File: src/rtl/ln_prescaler_pkg.sv
// ----------------------------------------------------------------------------
// ln_prescaler_pkg
// Constants shared by the divider/counter parts:
//   LN_DEFAULT_WIDTH  - default counter/preset width in bits
//   LN_RATIO_STALLED  - ratio encoding meaning "loaded with 0, counter stalled"
// Also holds the per-edge action type used by ln_prescaler.
// ----------------------------------------------------------------------------
package ln_prescaler_pkg;

    localparam int unsigned LN_DEFAULT_WIDTH = 4;
    localparam int unsigned LN_RATIO_STALLED = 0;

    // What the prescaler does on the next cp0 rise.
    typedef enum logic [2:0] {
        ACT_LOAD,   // pe: parallel load of p
        ACT_HOLD,   // inh: freeze everything, tc low
        ACT_START,  // first edge after reset: reload without tc
        ACT_STALL,  // ratio 0: wait for pe
        ACT_WRAP,   // q = 1: reload from p and pulse tc
        ACT_DEC     // q > 1: count down
    } ln_act_e;

endpackage

File: src/rtl/ln_prescaler.sv
// ----------------------------------------------------------------------------
// ln_prescaler
// Programmable divide-by-N down-counter. Counts p, p-1, ..., 1 and reloads,
// emitting a one-cycle registered terminal-count pulse per period and a
// toggle output running at cp0 / 2N.
//
// Ports:
//   cp0     in   clock, all state changes on the rising edge
//   mr_n    in   master reset, asynchronous, active-low
//   p       in   divide ratio N (WIDTH bits)
//   pe      in   synchronous parallel enable, loads p, highest priority
//   inh     in   clock inhibit, holds the counter while high
//   q       out  current down-count value
//   tc      out  terminal-count pulse, one cp0 cycle wide (flop output)
//   div_out out  toggles once per tc (flop output)
// ----------------------------------------------------------------------------
module ln_prescaler
    import ln_prescaler_pkg::*;
#(
    parameter int unsigned WIDTH = LN_DEFAULT_WIDTH
) (
    input  logic             cp0,
    input  logic             mr_n,
    input  logic [WIDTH-1:0] p,
    input  logic             pe,
    input  logic             inh,
    output logic [WIDTH-1:0] q,
    output logic             tc,
    output logic             div_out
);

    localparam logic [WIDTH-1:0] ONE     = WIDTH'(1);
    localparam logic [WIDTH-1:0] STALLED = WIDTH'(LN_RATIO_STALLED);

    logic [WIDTH-1:0] r_q;
    logic [WIDTH-1:0] r_ratio;
    logic             r_tc;
    logic             r_div;
    logic             r_first;   // set by reset, cleared by the first load
    ln_act_e          w_act;

    // Priority: pe > inh > post-reset start > stall > wrap > decrement.
    // A stalled ratio always implies q = 0, so the stall test can use ratio.
    always_comb begin
        w_act = ACT_DEC;
        if (pe) begin
            w_act = ACT_LOAD;
        end else if (inh) begin
            w_act = ACT_HOLD;
        end else if (r_first) begin
            w_act = ACT_START;
        end else if (r_ratio == STALLED) begin
            w_act = ACT_STALL;
        end else if (r_q == ONE) begin
            w_act = ACT_WRAP;
        end
    end

    always_ff @(posedge cp0 or negedge mr_n) begin
        if (!mr_n) begin
            r_q     <= '0;
            r_ratio <= '0;
            r_tc    <= 1'b0;
            r_div   <= 1'b0;
            r_first <= 1'b1;
        end else begin
            r_tc <= 1'b0;
            case (w_act)
                ACT_LOAD, ACT_START: begin
                    r_q     <= p;
                    r_ratio <= p;
                    r_first <= 1'b0;
                end
                ACT_WRAP: begin
                    r_q     <= p;
                    r_ratio <= p;
                    r_tc    <= (p != '0);
                end
                ACT_DEC: begin
                    r_q <= r_q - ONE;
                end
                ACT_HOLD, ACT_STALL: begin
                end
                default: begin
                end
            endcase
            // div_out flips on the edge that closes a tc-high cycle; an
            // inhibited edge freezes it along with the rest of the state.
            if (r_tc && (w_act != ACT_HOLD)) begin
                r_div <= ~r_div;
            end
        end
    end

    assign q       = r_q;
    assign tc      = r_tc;
    assign div_out = r_div;

endmodule

File: config.mk
export PLATFORM = asap7
export DESIGN_NAME = ln_prescaler
export DESIGN_NICKNAME = d
export VERILOG_FILES = /design/src/rtl/ln_prescaler_pkg.sv /design/src/rtl/ln_prescaler.sv
export SDC_FILE = /design/constraint.sdc
export NUM_CORES = 1
export LEC_CHECK = 0
export BUFFER_PORTS_ARGS = -buffer_cell BUFx2_ASAP7_75t_R
export CORE_AREA = 1.5 1.5 5.6 5.8
export CORNER = TC
export DETAILED_ROUTE_END_ITERATION = 12
export DIE_AREA = 0 0 7.1 7.3
export HOLD_SLACK_MARGIN = 2.0
export PLACE_DENSITY = 0.86
export SYNTH_ARGS = -nofsm -noshare
export SYNTH_HDL_FRONTEND = slang
export SYNTH_SLANG_ARGS = --single-unit
File: constraint.sdc
# times in ps, capacitances in fF
create_clock -name cp0 -period 598 [get_ports cp0]
set_clock_uncertainty 20 [all_clocks]
set_input_delay 29.9 -clock cp0 [delete_from_list [all_inputs] [get_ports cp0]]
set_output_delay 29.9 -clock cp0 [all_outputs]
set_load 3 [all_outputs]
Yosys cells after proc, flatten, opt, wreduce, memory -nomap -nowiden
Index checks and enable logic that the tools add are counted.

word-level totals
  flip-flop bits (word level) = 11
  bits in latches = 0
  RAM bits = 0
  memory bits (read-only) = 0
  input bits = 8
  output and inout port bits = 6
  logic and storage cells = 26
  memories kept = 0

operators by class
  add/subtract/negate cells = 1
  multipliers = 0
  div/mod/pow operators = 0
  $lt $le $gt $ge = 0
  eq/ne operators = 5
  shift-type cells = 0
  multiplexer cells = 7
  bitwise logic cells = 1
  reduce and logical (&&, ||, !) cells = 7

operators by type and width
  kind                   count
  $mux W3                4
  $pmux W4 S2            1
  $eq A3 B3 Y1 const B   2
  $eq A4 B1 Y1 const B   1
  $logic_not A4 Y1       1
  $reduce_bool A4 Y1     1
  $sub A4 B1 Y4 const B  1
  $eq A3 B2 Y1 const B   1
  $logic_not A3 Y1       1
  $ne A3 B1 Y1 const B   1
  $reduce_or A3 Y1       1
  $mux W1                2
  $reduce_bool A2 Y1     1
  $reduce_or A2 Y1       1
  $logic_and A1 B1 Y1    1
  $not A1 Y1             1

Logic depth before layout (Yosys ltp)
Gate-level depths: netlist of run 1.

  depth after elaboration = 9
  gate-level depth with buffers = 5
  depth with buffers taken out = 5

Worst setup path after synthesis of run 1
Ideal clock, no wire load.

  kind = flip-flop to flip-flop
  from = reg r_ratio[3]
  to = reg r_q[2] (netlist: q[2])
  arrival time = 226.8 ps
  path slack = 330.6 ps
  stages on the path, launching flop included = 6
  buffers on the path = 0
  cells stage by stage = DFFASRHQNx1 AND4x2 OR5x1 AO21x2 NAND2x2 AO221x2

between the ends
  word-level cells in the longest chain between the ends = 8
  elaborated cells on any way between the ends = 12
  those cells by class = eq/ne: 3; mux: 5; reduce/logical: 4

ends and longest elaborated chain
  element                                                   RTL line            source
  start: declaration                                        ln_prescaler.sv:36  logic [WIDTH-1:0] r_ratio;
  start signal: assignment                                  ln_prescaler.sv:71  r_ratio <= p;
  start signal: assignment                                  ln_prescaler.sv:76  r_ratio <= p;
  $logic_not A4 Y1 *                                        ln_prescaler.sv:52  end else if (r_ratio == STALLED) begin
  $mux W3 *                                                 ln_prescaler.sv:52
  $mux W3 *                                                 ln_prescaler.sv:50  end else if (r_first) begin
  $mux W3 *                                                 ln_prescaler.sv:48  end else if (inh) begin
  $mux W3 *                                                 ln_prescaler.sv:46  if (pe) begin
  $eq A3 B2 Y1, or another cell as far along                ln_prescaler.sv:68  case (w_act)
  $reduce_or A3 Y1 (no line)                                n/a
  $pmux W4 S2 / $reduce_bool A2 Y1 (equally long branches)  n/a
  end signal: assignment                                    ln_prescaler.sv:70  r_q <= p;
  end signal: assignment                                    ln_prescaler.sv:75  r_q <= p;
  end signal: assignment                                    ln_prescaler.sv:80  r_q <= r_q - ONE;
  end: declaration                                          ln_prescaler.sv:35  logic [WIDTH-1:0] r_q;

Every way passes the cells marked *; elsewhere a longest branch is shown, timed or not.
A chain may end at the register's enable or synchronous reset.

Worst setup path in the final report of run 1
  from = reg r_ratio[3]
  to = reg r_q[3] (netlist: q[3])

Same word-level chain as after synthesis.

==> out/results.md, run 1 <==
| Result | This run | Unit |
|---|---|---|
| Outcome | finished clean | - |
| # diodes | 0 | - |
| Die Wd | 7.100 | µm |
| Count of final setup violators | 0 | - |
| Resize count post-CTS | 0 | - |
| Synthesis-stage register bit count | 11 | - |
| Top metal layer carrying routed signals | M5 | - |
| Routed wire per std cell | 1.437 | µm |
| WL M4 | 13 | µm |
| Measured slew at the worst slew-check pin | 58.17 | ps |
| Power density over the cells | 5333 | nW/µm² |
| Slack of the critical path | 315.9 | ps |
| RePlAce Congestion | 0.4929 | - |
| Setup repair after global routing missed its margin | false | - |
| Origin of the worst min-delay path | p[1] | - |
| Count of TritonRoute iterations in the first routing pass | 2 | - |
| Total die area | 51.83 | µm² |
| Clock Sinks | 11 | - |
| Yosys top cell area share | 47.43 | % |
| Overall fraction of global-route tracks in use | 4.502 | % |
| Final critical path time including I/O delays and setup | 282.1 | ps |
| Detailed-route wire length | 181 | µm |
| Layout cell share with drive strength beyond 1 | 42.71 | % |
| Worst Setup Slack post-DPL | 319.0 | ps |
| Area after DPL | 11.05 | µm² |
| Sort of element at the start of the critical path | register | - |
| Total power draw | 0.06361 | mW |
| Post-synthesis cell type count | 21 | - |
| Area growth from synthesis to layout | 35.65 | % |
| Static Leak | 7.349 | nW |
| DR WL M3 | 90 | µm |
| Layout filler cell count | 83 | - |
| Row cnt | 15 | - |
| Vias in the first global route | 661 | - |
| Cell taking the most area after synthesis | DFFASRHQNx1 | - |
| Mean area per synthesized cell | 0.1441 | µm² |
| Largest buffer count on any clock path | 2 | - |
| Net total in the final layout | 105 | - |
| Detailed placer's ending HPWL | 142.2 | µm |
| Final-layout worst hold slack | 9.355 | ps |
| Number of top-level pins | 14 | - |
| Level count of the clock H-tree | 1 | - |
| Pins Over Slew Limit | 0 | - |
| Core Box Area | 16.40 | µm² |
| Maximum vdd drop | 0.001404 | V |
| DRT antenna net count | 0 | - |
| Cell area after synthesis | 8.792 | µm² |
| Worst relative slew slack | 81.82 | % |
| Synthesized instance count | 61 | - |
| Clock tree from TritonCTS | built | - |
| Worst reg2reg startpoint | r_ratio[3] | - |
| CP max FO | 8 | - |
| Wire length on M2 | 64 | µm |
| Final hold violation count | 0 | - |
| Crit share post-route | 47.18 | % |
| Final design utilization | 72.71 | % |
| Clock Tree Root | BUFx2 | - |
| Endpoint kind of the worst setup timing path | register | - |
| Type of the worst min-delay path | primary input to register | - |
| Total number of vias | 684 | - |
| Crit path DAT | 286 | ps |
| Chip height | 7.300 | µm |
| Endpoint of the most critical register-to-register path | q[3] | - |
| Required time at the worst-slack endpoint | 601 | ps |
| Register area share after synthesis | 47.43 | % |
| Fmax | 3545 | MHz |
| Placed Cells incl. Taps | 114 | - |
| Detailed-route DRC error count | 0 | - |
| Number of cells in the finished layout apart from fillers | 126 | - |
| Post-DR vias/cell | 5.429 | - |
| Most used cells in the layout excluding fill and tap cells | BUFx2 (25), DFFASRHQNx1 (11), TIEHIx1 (11), AO21x1 (7) | - |
| Number of DRC markers in iteration 0 | 8 | - |
| Number of cells traversed by the worst hold path | 3 | - |
| # Max-Cap Violations | 0 | - |
| Clock slew at reported path FFs | 22 | ps |
| Final cell area excluding filler cells | 11.93 | µm² |
| Clock buffer count from CTS | 3 | - |
| Clock latency reported for the late side of the worst-skew pair | 40 | ps |
| Effective utilization at floorplan | 53.60 | % |
| Worst Hold End | r_ratio[1] | - |
| Worst Setup Path Type | register to register | - |
| Count of buffers from port buffering | 13 | - |
| First-pass GRT wire length | 287 | µm |
| Pin count of the biggest net entering global routing | 12 | - |
| Reg-to-reg slack, setup | 316 | ps |
| Final setup TNS | 0 | ps |
| Commonest non-fill, non-tap cell in the layout | BUFx2 | - |
| Ys Warns | 1 | - |
| Cell types occupying the most area after synthesis | DFFASRHQNx1 (47%), AO21x1 (7.0%), AND3x1 (6.0%), NOR2x1 (6.0%), AO22x2 (5.0%) | - |
| Total overflow reported by the global router | 0 | - |
| Depth of the worst register-to-register path | 5 | - |
==> routing by layer <==
layer	track usage, %	up-vias
M7	0	-
M2	7.983	370
M5	3.053	0
M4	1.298	8
M3	9.647	34
M1	-	272
M6	0	0
==> how the worst max path moves through the flow <==
stage | startpoint | end | slack (ps)
2_1_floorplan | r_ratio[3] | q[2] | 331
4_1_cts | r_ratio[3] | q[3] | 318
6_report | r_ratio[3] | q[3] | 316
3_3_place_gp | r_ratio[3] | q[2] | 324
5_1_grt | r_ratio[3] | q[2] | 311
3_5_place_dp | r_ratio[3] | q[3] | 319
==> sequential cells by signal, summed over array words and instances, names as in the netlist <==
signal / count
div_out: 1
r_first: 1
tc: 1
r_ratio: 4
q: 4
==> critical path: stages (launching register included) <==
cell	delay, ps
DFFASRHQNx1	67
AND4x2	31
OR5x1	53
AO21x2	36
NAND2x2	23
AO221x2	35
==> timing repair <==
action,CTS,global route
hold buffers,8,0
endpoints found under the hold margin,20,0
setup buffers,0,0
==> Yosys cell counts <==
master and count:
AND3x1 6, AND4x1 1, INVx4 1, DFFASRHQNx1 11
INVx2 3, OA21x2 2, OR5x1 1, OR4x1 2
AO21x2 1, INVx1 5, AO21x1 7, XNOR2x2 1
AND2x2 1, AO22x2 3, NAND2x2 1, AND4x2 1
NAND2x1 3, OR3x1 2, AO221x2 2, TIEHIx1 1
NOR2x1 6
==> layout make-up <==
| cell class | instances | area [µm²] | share of cell area, % |
|---|---|---|---|
| tie | 11 | 0.4811 | 4.034 |
| clock buffer | 4 | 0.2916 | 2.445 |
| tap | 30 | 0.8748 | 7.335 |
| inverter | 9 | 0.4811 | 4.034 |
| sequential | 11 | 4.170 | 34.96 |
| multi-input combinational | 40 | 4.097 | 34.35 |
| timing repair buffer | 21 | 1.531 | 12.84 |
==> logic make-up after synthesis <==
group | after synthesis | share of synthesized area, %
buffers and inverters | 9 | 5.473
AOI/OAI and AO/OA | 15 | 19.07
xor gates and xnor gates | 1 | 1.824
and+or+nand+nor | 24 | 25.70
other | 1 | 0.4975
DFF | 11 | 47.43
==> where the power goes <==
part,internal (mW),switching (mW),total (mW),leakage (nW)
Combinational,0.0116,0.0124,0.0240,5.21
Clock,0.00678,0.00730,0.0141,0.273
Sequential,0.0223,0.00323,0.0256,1.87
(Power assumes the default switching activity.)
==> run 2, diff against run 1 <==
--- a/config.mk
+++ b/config.mk
@@ -6,12 +6,12 @@
 export NUM_CORES = 1
 export LEC_CHECK = 0
 export BUFFER_PORTS_ARGS = -buffer_cell BUFx2_ASAP7_75t_R
-export CORE_AREA = 1.5 1.5 5.6 5.8
+export CORE_MARGIN = 1.5
+export CORE_UTILIZATION = 53
 export CORNER = TC
 export DETAILED_ROUTE_END_ITERATION = 12
-export DIE_AREA = 0 0 7.1 7.3
 export HOLD_SLACK_MARGIN = 2.0
-export PLACE_DENSITY = 0.86
+export PLACE_DENSITY = 0.85
 export SYNTH_ARGS = -nofsm -noshare
 export SYNTH_HDL_FRONTEND = slang
 export SYNTH_SLANG_ARGS = --single-unit
==> constraint.sdc (replaced) <==
# times in ps, capacitances in fF
create_clock -name cp0 -period 290 [get_ports cp0]
set_clock_uncertainty 20 [all_clocks]
set_input_delay 14.5 -clock cp0 [delete_from_list [all_inputs] [get_ports cp0]]
set_output_delay 14.5 -clock cp0 [all_outputs]
set_load 3 [all_outputs]
==> run 2 against run 1 <==
Combinational power rose by 130%. Critical endpoint unchanged. Maximum frequency down 0.89%. Register-to-register slack worse by 310 ps.
==> out/results.md, run 2 (synthesis results as in run 1) <==
| Result | This run | Unit |
|---|---|---|
| Outcome | finished clean | - |
| Sort of element at the start of the critical path | register | - |
| Largest buffer count on any clock path | 2 | - |
| Count of buffers from port buffering | 13 | - |
| Clock Tree Root | BUFx2 | - |
| Maximum vdd drop | 0.003463 | V |
| Core Box Area | 15.31 | µm² |
| Detailed-route DRC error count | 0 | - |
| Worst relative slew slack | 82.24 | % |
| Final-layout worst hold slack | 10.15 | ps |
| First-pass GRT wire length | 334 | µm |
| Total die area | 50.01 | µm² |
| Effective utilization at floorplan | 57.43 | % |
| Required time at the worst-slack endpoint | 292 | ps |
| Number of DRC markers in iteration 0 | 2 | - |
| # Max-Cap Violations | 0 | - |
| Number of cells in the finished layout apart from fillers | 134 | - |
| Measured slew at the worst slew-check pin | 56.83 | ps |
| Die Wd | 7.072 | µm |
| Pins Over Slew Limit | 0 | - |
| RePlAce Congestion | 0.5059 | - |
| DRT antenna net count | 0 | - |
| Static Leak | 8.066 | nW |
| Cells along the critical path | AND4x2 > OR5x1 > AO21x2 > NAND2x2 > AO221x2 | - |
| Endpoint kind of the worst setup timing path | register | - |
| Overall fraction of global-route tracks in use | 5.336 | % |
| Net total in the final layout | 115 | - |
| Resize count post-CTS | 0 | - |
| Commonest non-fill, non-tap cell in the layout | BUFx2 | - |
| Total power draw | 0.1353 | mW |
| Most used cells in the layout excluding fill and tap cells | BUFx2 (34), DFFASRHQNx1 (11), TIEHIx1 (11), AO21x1 (7) | - |
| Final critical path time including I/O delays and setup | 284.6 | ps |
| Area growth from synthesis to layout | 43.45 | % |
| Number of top-level pins | 14 | - |
| Clock Sinks | 11 | - |
| Clock slew at reported path FFs | 23 | ps |
| Row cnt | 14 | - |
| Pin count of the biggest net entering global routing | 12 | - |
| Global routing usage on M2 | 9.704 | % |
| Crit path DAT | 287 | ps |
| Layout filler cell count | 81 | - |
| Final design utilization | 82.38 | % |
| Count of TritonRoute iterations in the first routing pass | 2 | - |
| Power density over the cells | 10730 | nW/µm² |
| Library cell contributing the largest single delay on the critical path | DFFASRHQNx1 | - |
| Crit share post-route | 98.15 | % |
| Vias in the first global route | 761 | - |
| Worst Setup Path Type | register to register | - |
| Chip height | 7.072 | µm |
| Clock buffer count from CTS | 3 | - |
| Detailed placer's ending HPWL | 141.7 | µm |
| Area of combinational cells with multiple inputs | 4.097 | µm² |
| Fmax | 3513 | MHz |
| Clock tree from TritonCTS | built | - |
| Layout cell share with drive strength beyond 1 | 48.11 | % |
| M3 Resource Use GR | 11.68 | % |
| Total overflow reported by the global router | 0 | - |
| Placed Cells incl. Taps | 113 | - |
| Type of the worst min-delay path | primary input to register | - |
| M4 global-route usage | 1.665 | % |
| CP max FO | 8 | - |
| Setup repair after global routing missed its margin | false | - |
| Final setup TNS | 0 | ps |
| Final hold violation count | 0 | - |
| Register Area | 4.170 | µm² |
| Count of final setup violators | 0 | - |
| Global-route layer with the greatest usage | M3 | - |
| Level count of the clock H-tree | 1 | - |
| Total number of vias | 789 | - |
| # diodes | 0 | - |
| Detailed-route wire length | 207 | µm |
| Clock latency reported for the late side of the worst-skew pair | 40 | ps |
| Routed wire per std cell | 1.545 | µm |
| Post-DR vias/cell | 5.888 | - |
| Maximum cell stage delay along the critical path | 65 | ps |
-- run 2: cell types whose count changed in the layout (fill, tap and decap cells not counted) --
cell	change
BUFx2	+9
BUFx3	+1
-- run 2: per-layer routing --
layer	routed length (µm)	part of all wire (%)
M3	110	53
M2	69	33
M5	11	5.3
M7	0	0
M4	15	7.2
M6	0	0
-- run 2: critical path: cells and delay by family (launching register included) --
family / cells / cell delay (ps)
AO/OA/AOI/OAI: 2 / 71
flip-flops: 1 / 65
AND/OR/NAND/NOR: 3 / 109
-- run 2: report_power, final --
group / internal [mW] / switching (mW) / leakage, nW
sequential: 0.0461 / 0.00497 / 1.87
combinational: 0.0267 / 0.0285 / 5.92
clock: 0.0140 / 0.0150 / 0.273
-- run 2: final cells by class --
type | instances | area share [%]
inverters | 9 | 3.815
well taps | 28 | 6.474
tie cells | 11 | 3.815
multi-input cells | 40 | 32.49
flip-flops and latches | 11 | 33.06
clock buffers | 4 | 2.312
repair buffers | 31 | 18.03
-- run 2: final timing paths --
kind | start | end | slack, ps | cells after the start
max | r_ratio[1] | q[3] | 5 | 5
min | pe | r_first | 10 | 4
max reg2reg | r_ratio[1] | q[3] | 5 | 5
min reg2reg | div_out | div_out | 59 | 2
max in group asynchronous | mr_n | r_first | 198 | 5
min in group asynchronous | mr_n | r_ratio[1] | 14 | 5
-- run 2: metrics by stage --
stage	setup slack, ps	instance area (µm²)
global route	3.072	12.61
finish	5.356	12.61
CTS	9.138	12.47
floorplan	22.65	9.229
detailed placement	12.05	11.08
global placement	16.63	11.08
-- run 2: repair_timing --
item,4_1_cts,5_1_grt
setup buffers,0,0
hold buffers,15,2
endpoints found under the hold margin,21,2
==> run 3, diff against run 2 <==
--- a/config.mk
+++ b/config.mk
@@ -5,13 +5,15 @@
 export SDC_FILE = /design/constraint.sdc
 export NUM_CORES = 1
 export LEC_CHECK = 0
+export ABC_AREA = 1
 export BUFFER_PORTS_ARGS = -buffer_cell BUFx2_ASAP7_75t_R
+export CORE_ASPECT_RATIO = 1.2
 export CORE_MARGIN = 1.5
-export CORE_UTILIZATION = 53
+export CORE_UTILIZATION = 55
 export CORNER = TC
 export DETAILED_ROUTE_END_ITERATION = 12
 export HOLD_SLACK_MARGIN = 2.0
-export PLACE_DENSITY = 0.85
+export PLACE_DENSITY = 0.86
 export SYNTH_ARGS = -nofsm -noshare
 export SYNTH_HDL_FRONTEND = slang
 export SYNTH_SLANG_ARGS = --single-unit
==> run 3 against run 2 <==
Cell count increased by 19%. Sequential power is 27% higher. Critical endpoint is now r_ratio[0]. Critical path depth up 2. Count of clock-buffer cells in the layout stayed put. Largest cell class is now multi-input combinational cells. Register-to-register slack gained 9.7 ps.
==> out/results.md, run 3 <==
| Result | This run | Unit |
|---|---|---|
| Outcome | finished clean | - |
| Die Wd | 7.132 | µm |
| Maximum vdd drop | 0.003250 | V |
| Count of TritonRoute iterations in the first routing pass | 2 | - |
| Cell area after synthesis | 11.27 | µm² |
| Layout filler cell count | 88 | - |
| Total overflow reported by the global router | 0 | - |
| DRT antenna net count | 0 | - |
| Final hold violation count | 0 | - |
| Leading cell type by number of instances after synthesis | NAND2x1 | - |
| Prevailing post-synth register cell | DFFASRHQNx1 | - |
| Number of DRC markers in iteration 0 | 21 | - |
| Reg-to-reg slack, setup | 15 | ps |
| Critical path endpoint | r_ratio[0] | - |
| Area after DPL | 13.41 | µm² |
| Worst reg2reg startpoint | r_ratio[3] | - |
| Setup repair after global routing missed its margin | false | - |
| Number of cells in the finished layout apart from fillers | 160 | - |
| WL M4 | 21 | µm |
| Synthesis-stage register bit count | 11 | - |
| Final setup TNS | 0 | ps |
| Total number of vias | 823 | - |
| Detailed placer's ending HPWL | 161 | µm |
| Register Area | 4.170 | µm² |
| Depth of the worst register-to-register path | 7 | - |
| # diodes | 0 | - |
| Cell taking the most area after synthesis | DFFASRHQNx1 | - |
| Level count of the clock H-tree | 1 | - |
| Complex-gate fraction of the synthesized area | 12.16 | % |
| Ys Warns | 1 | - |
| Area of combinational cells with multiple inputs | 5.788 | µm² |
| Routed wire per std cell | 1.381 | µm |
| P_sw | 0.08583 | mW |
| Clock slew at reported path FFs | 20 | ps |
| Post-synthesis cell type count | 19 | - |
| Commonest non-fill, non-tap cell in the layout | BUFx2 | - |
| Mean area per synthesized cell | 0.1409 | µm² |
| CP max FO | 10 | - |
| Clock Sinks | 11 | - |
| Sort of element at the start of the critical path | register | - |
| Count of buffers from port buffering | 13 | - |
| Slack of the critical path | 15.06 | ps |
| Net total in the final layout | 135 | - |
| Worst relative slew slack | 71.66 | % |
| Wire length on M2 | 63 | µm |
| Count of final setup violators | 0 | - |
| Area growth from synthesis to layout | 32.86 | % |
| Pin count of the biggest net entering global routing | 12 | - |
| Pins Over Slew Limit | 0 | - |
| Synthesized instance count | 80 | - |
| Detailed-route DRC error count | 0 | - |
| Fmax | 3637 | MHz |
| Power density over the cells | 13520 | nW/µm² |
| Number of top-level pins | 14 | - |
| Int Pwr | 0.1165 | mW |
| Clock latency reported for the late side of the worst-skew pair | 41 | ps |
| Measured slew at the worst slew-check pin | 90.68 | ps |
| Crit path DAT | 278 | ps |
| Clock Tree Root | BUFx2 | - |
| Endpoint of the most critical register-to-register path | r_ratio[0] | - |
| Total die area | 56.76 | µm² |
| RePlAce Congestion | 0.4944 | - |
| Relative contribution of sequential cells to total power | 32.1 | % |
| Timing startpoint of the critical path | r_ratio[3] | - |
| Detailed-route wire length | 221 | µm |
| Most used cells in the layout excluding fill and tap cells | BUFx2 (32), NAND2x1 (17), DFFASRHQNx1 (11), TIEHIx1 (11), INVx1 (9) | - |
| Largest buffer count on any clock path | 2 | - |
| Post-DR vias/cell | 5.144 | - |
| Type of the worst min-delay path | primary input to register | - |
| Cell types occupying the most area after synthesis | DFFASRHQNx1 (37%), NAND2x1 (13%), XOR2x2 (7.1%), NOR2x1 (6.2%), OAI21x1 (6.2%) | - |
| Simple-Gate Fraction of Synth Area | 32.08 | % |
| Overall fraction of global-route tracks in use | 5.193 | % |
| First-pass GRT wire length | 353 | µm |
| Effective utilization at floorplan | 59.83 | % |
| DR WL M3 | 125 | µm |
| Area share of xor/xnor cells in the synthesized design | 7.115 | % |
| Worst Setup Path Type | register to register | - |
| Register area share after synthesis | 37.00 | % |
| Fraction of registers with async set/reset | 100.0 | % |
| Final critical path time including I/O delays and setup | 274.9 | ps |
| Largest family of logic cells by synthesized area | simple AND/OR/NAND/NOR gates | - |
| Endpoint kind of the worst setup timing path | register | - |
| Layout cell share with drive strength beyond 1 | 42.06 | % |
| Clock buffer count from CTS | 3 | - |
| Static Leak | 9.632 | nW |
| Required time at the worst-slack endpoint | 294 | ps |
| Clock tree from TritonCTS | built | - |
| Final design utilization | 79.49 | % |
| Worst Setup Slack post-DPL | 11.21 | ps |
| Yosys top cell area share | 37.00 | % |
| Adder-cell share of the synthesized area | 0 | % |
| Vias in the first global route | 836 | - |
| Core Box Area | 18.84 | µm² |
| Row cnt | 17 | - |
| Top cell types by occurrence after synthesis | NAND2x1 (17), DFFASRHQNx1 (11), INVx1 (9), NOR2x1 (8), OAI21x1 (6) | - |
| Final cell area excluding filler cells | 14.97 | µm² |
| Resize count post-CTS | 0 | - |
| Proportion of power drawn by combinational gates | 53.5 | % |
| Share of power burned in the clock network | 14.3 | % |
| Crit share post-route | 94.81 | % |
| Placed Cells incl. Taps | 139 | - |
| # Max-Cap Violations | 0 | - |
| Chip height | 7.958 | µm |
| Net switching share of the total power | 42.41 | % |
==> run 3: layer usage <==
layer	global-route usage, %	vias to the layer above	share of wire, %
M1	-	323	-
M7	0	-	0
M5	2.621	0	5.0
M3	12.12	50	57
M4	1.774	17	9.5
M2	8.562	433	29
M6	0	0	0
==> run 3: per-stage QoR <==
step / power [mW] / hold WS [ps]
floorplan: 0.1579 / -32.17
detailed placement: 0.1687 / -0.4212
finish: 0.2024 / 5.013
global route: 0.2107 / 3.278
global placement: 0.1672 / -1.012
CTS: 0.2004 / 4.061
==> run 3: final cells by class <==
class	instances	area share, %
Clock buffer	4	1.947
Inverter	11	3.992
Multi-Input combinational cell	54	38.66
Sequential cell	11	27.85
Tap cell	34	6.621
Tie cell	11	3.213
Timing Repair Buffer	35	17.72
==> run 3: power by group through the flow <==
| stage | registers (mW) | clock network (mW) | logic [mW] |
|---|---|---|---|
| after CTS | 0.0652 | 0.0290 | 0.106 |
| after detailed placement | 0.0663 | 0 | 0.102 |
| after floorplan | 0.0643 | 0 | 0.0936 |
| final | 0.0650 | 0.0290 | 0.108 |
| after global placement | 0.0658 | 0 | 0.101 |
| after global routing | 0.0659 | 0.0313 | 0.114 |
==> run 3: logic make-up after synthesis <==
kind of cell	after synthesis
compound gates	12
simple gates	37
flops	11
buf+inv	14
other cells	1
xor+xnor	5
==> run 3: critical path, stage by stage (launching register included) <==
cell	delay (ps)
DFFASRHQNx1	69
NAND2x1	25
INVx1	14
NAND2x1	18
NAND2x1	17
AOI21x1	48
NAND2x1	32
OAI21x1	14
==> run 3: timing repair <==
| item | 4_1_cts | 5_1_grt |
|---|---|---|
| hold buffers | 15 | 0 |
| setup buffers | 0 | 2 |
| setup endpoints to repair | 0 | 2 |
| endpoints found under the hold margin | 21 | 0 |
==> run 3: how the worst min path moves through the flow <==
stage,start,cells past startpoint,endpoint,slack (ps)
final,pe,4,r_first,5
after CTS,pe,4,r_first,4
after global routing,pe,4,r_first,3
after floorplan,mr_n,0,r_first,-32
after detailed placement,mr_n,1,r_ratio[0],-0.4
after global placement,mr_n,1,q[2],-1
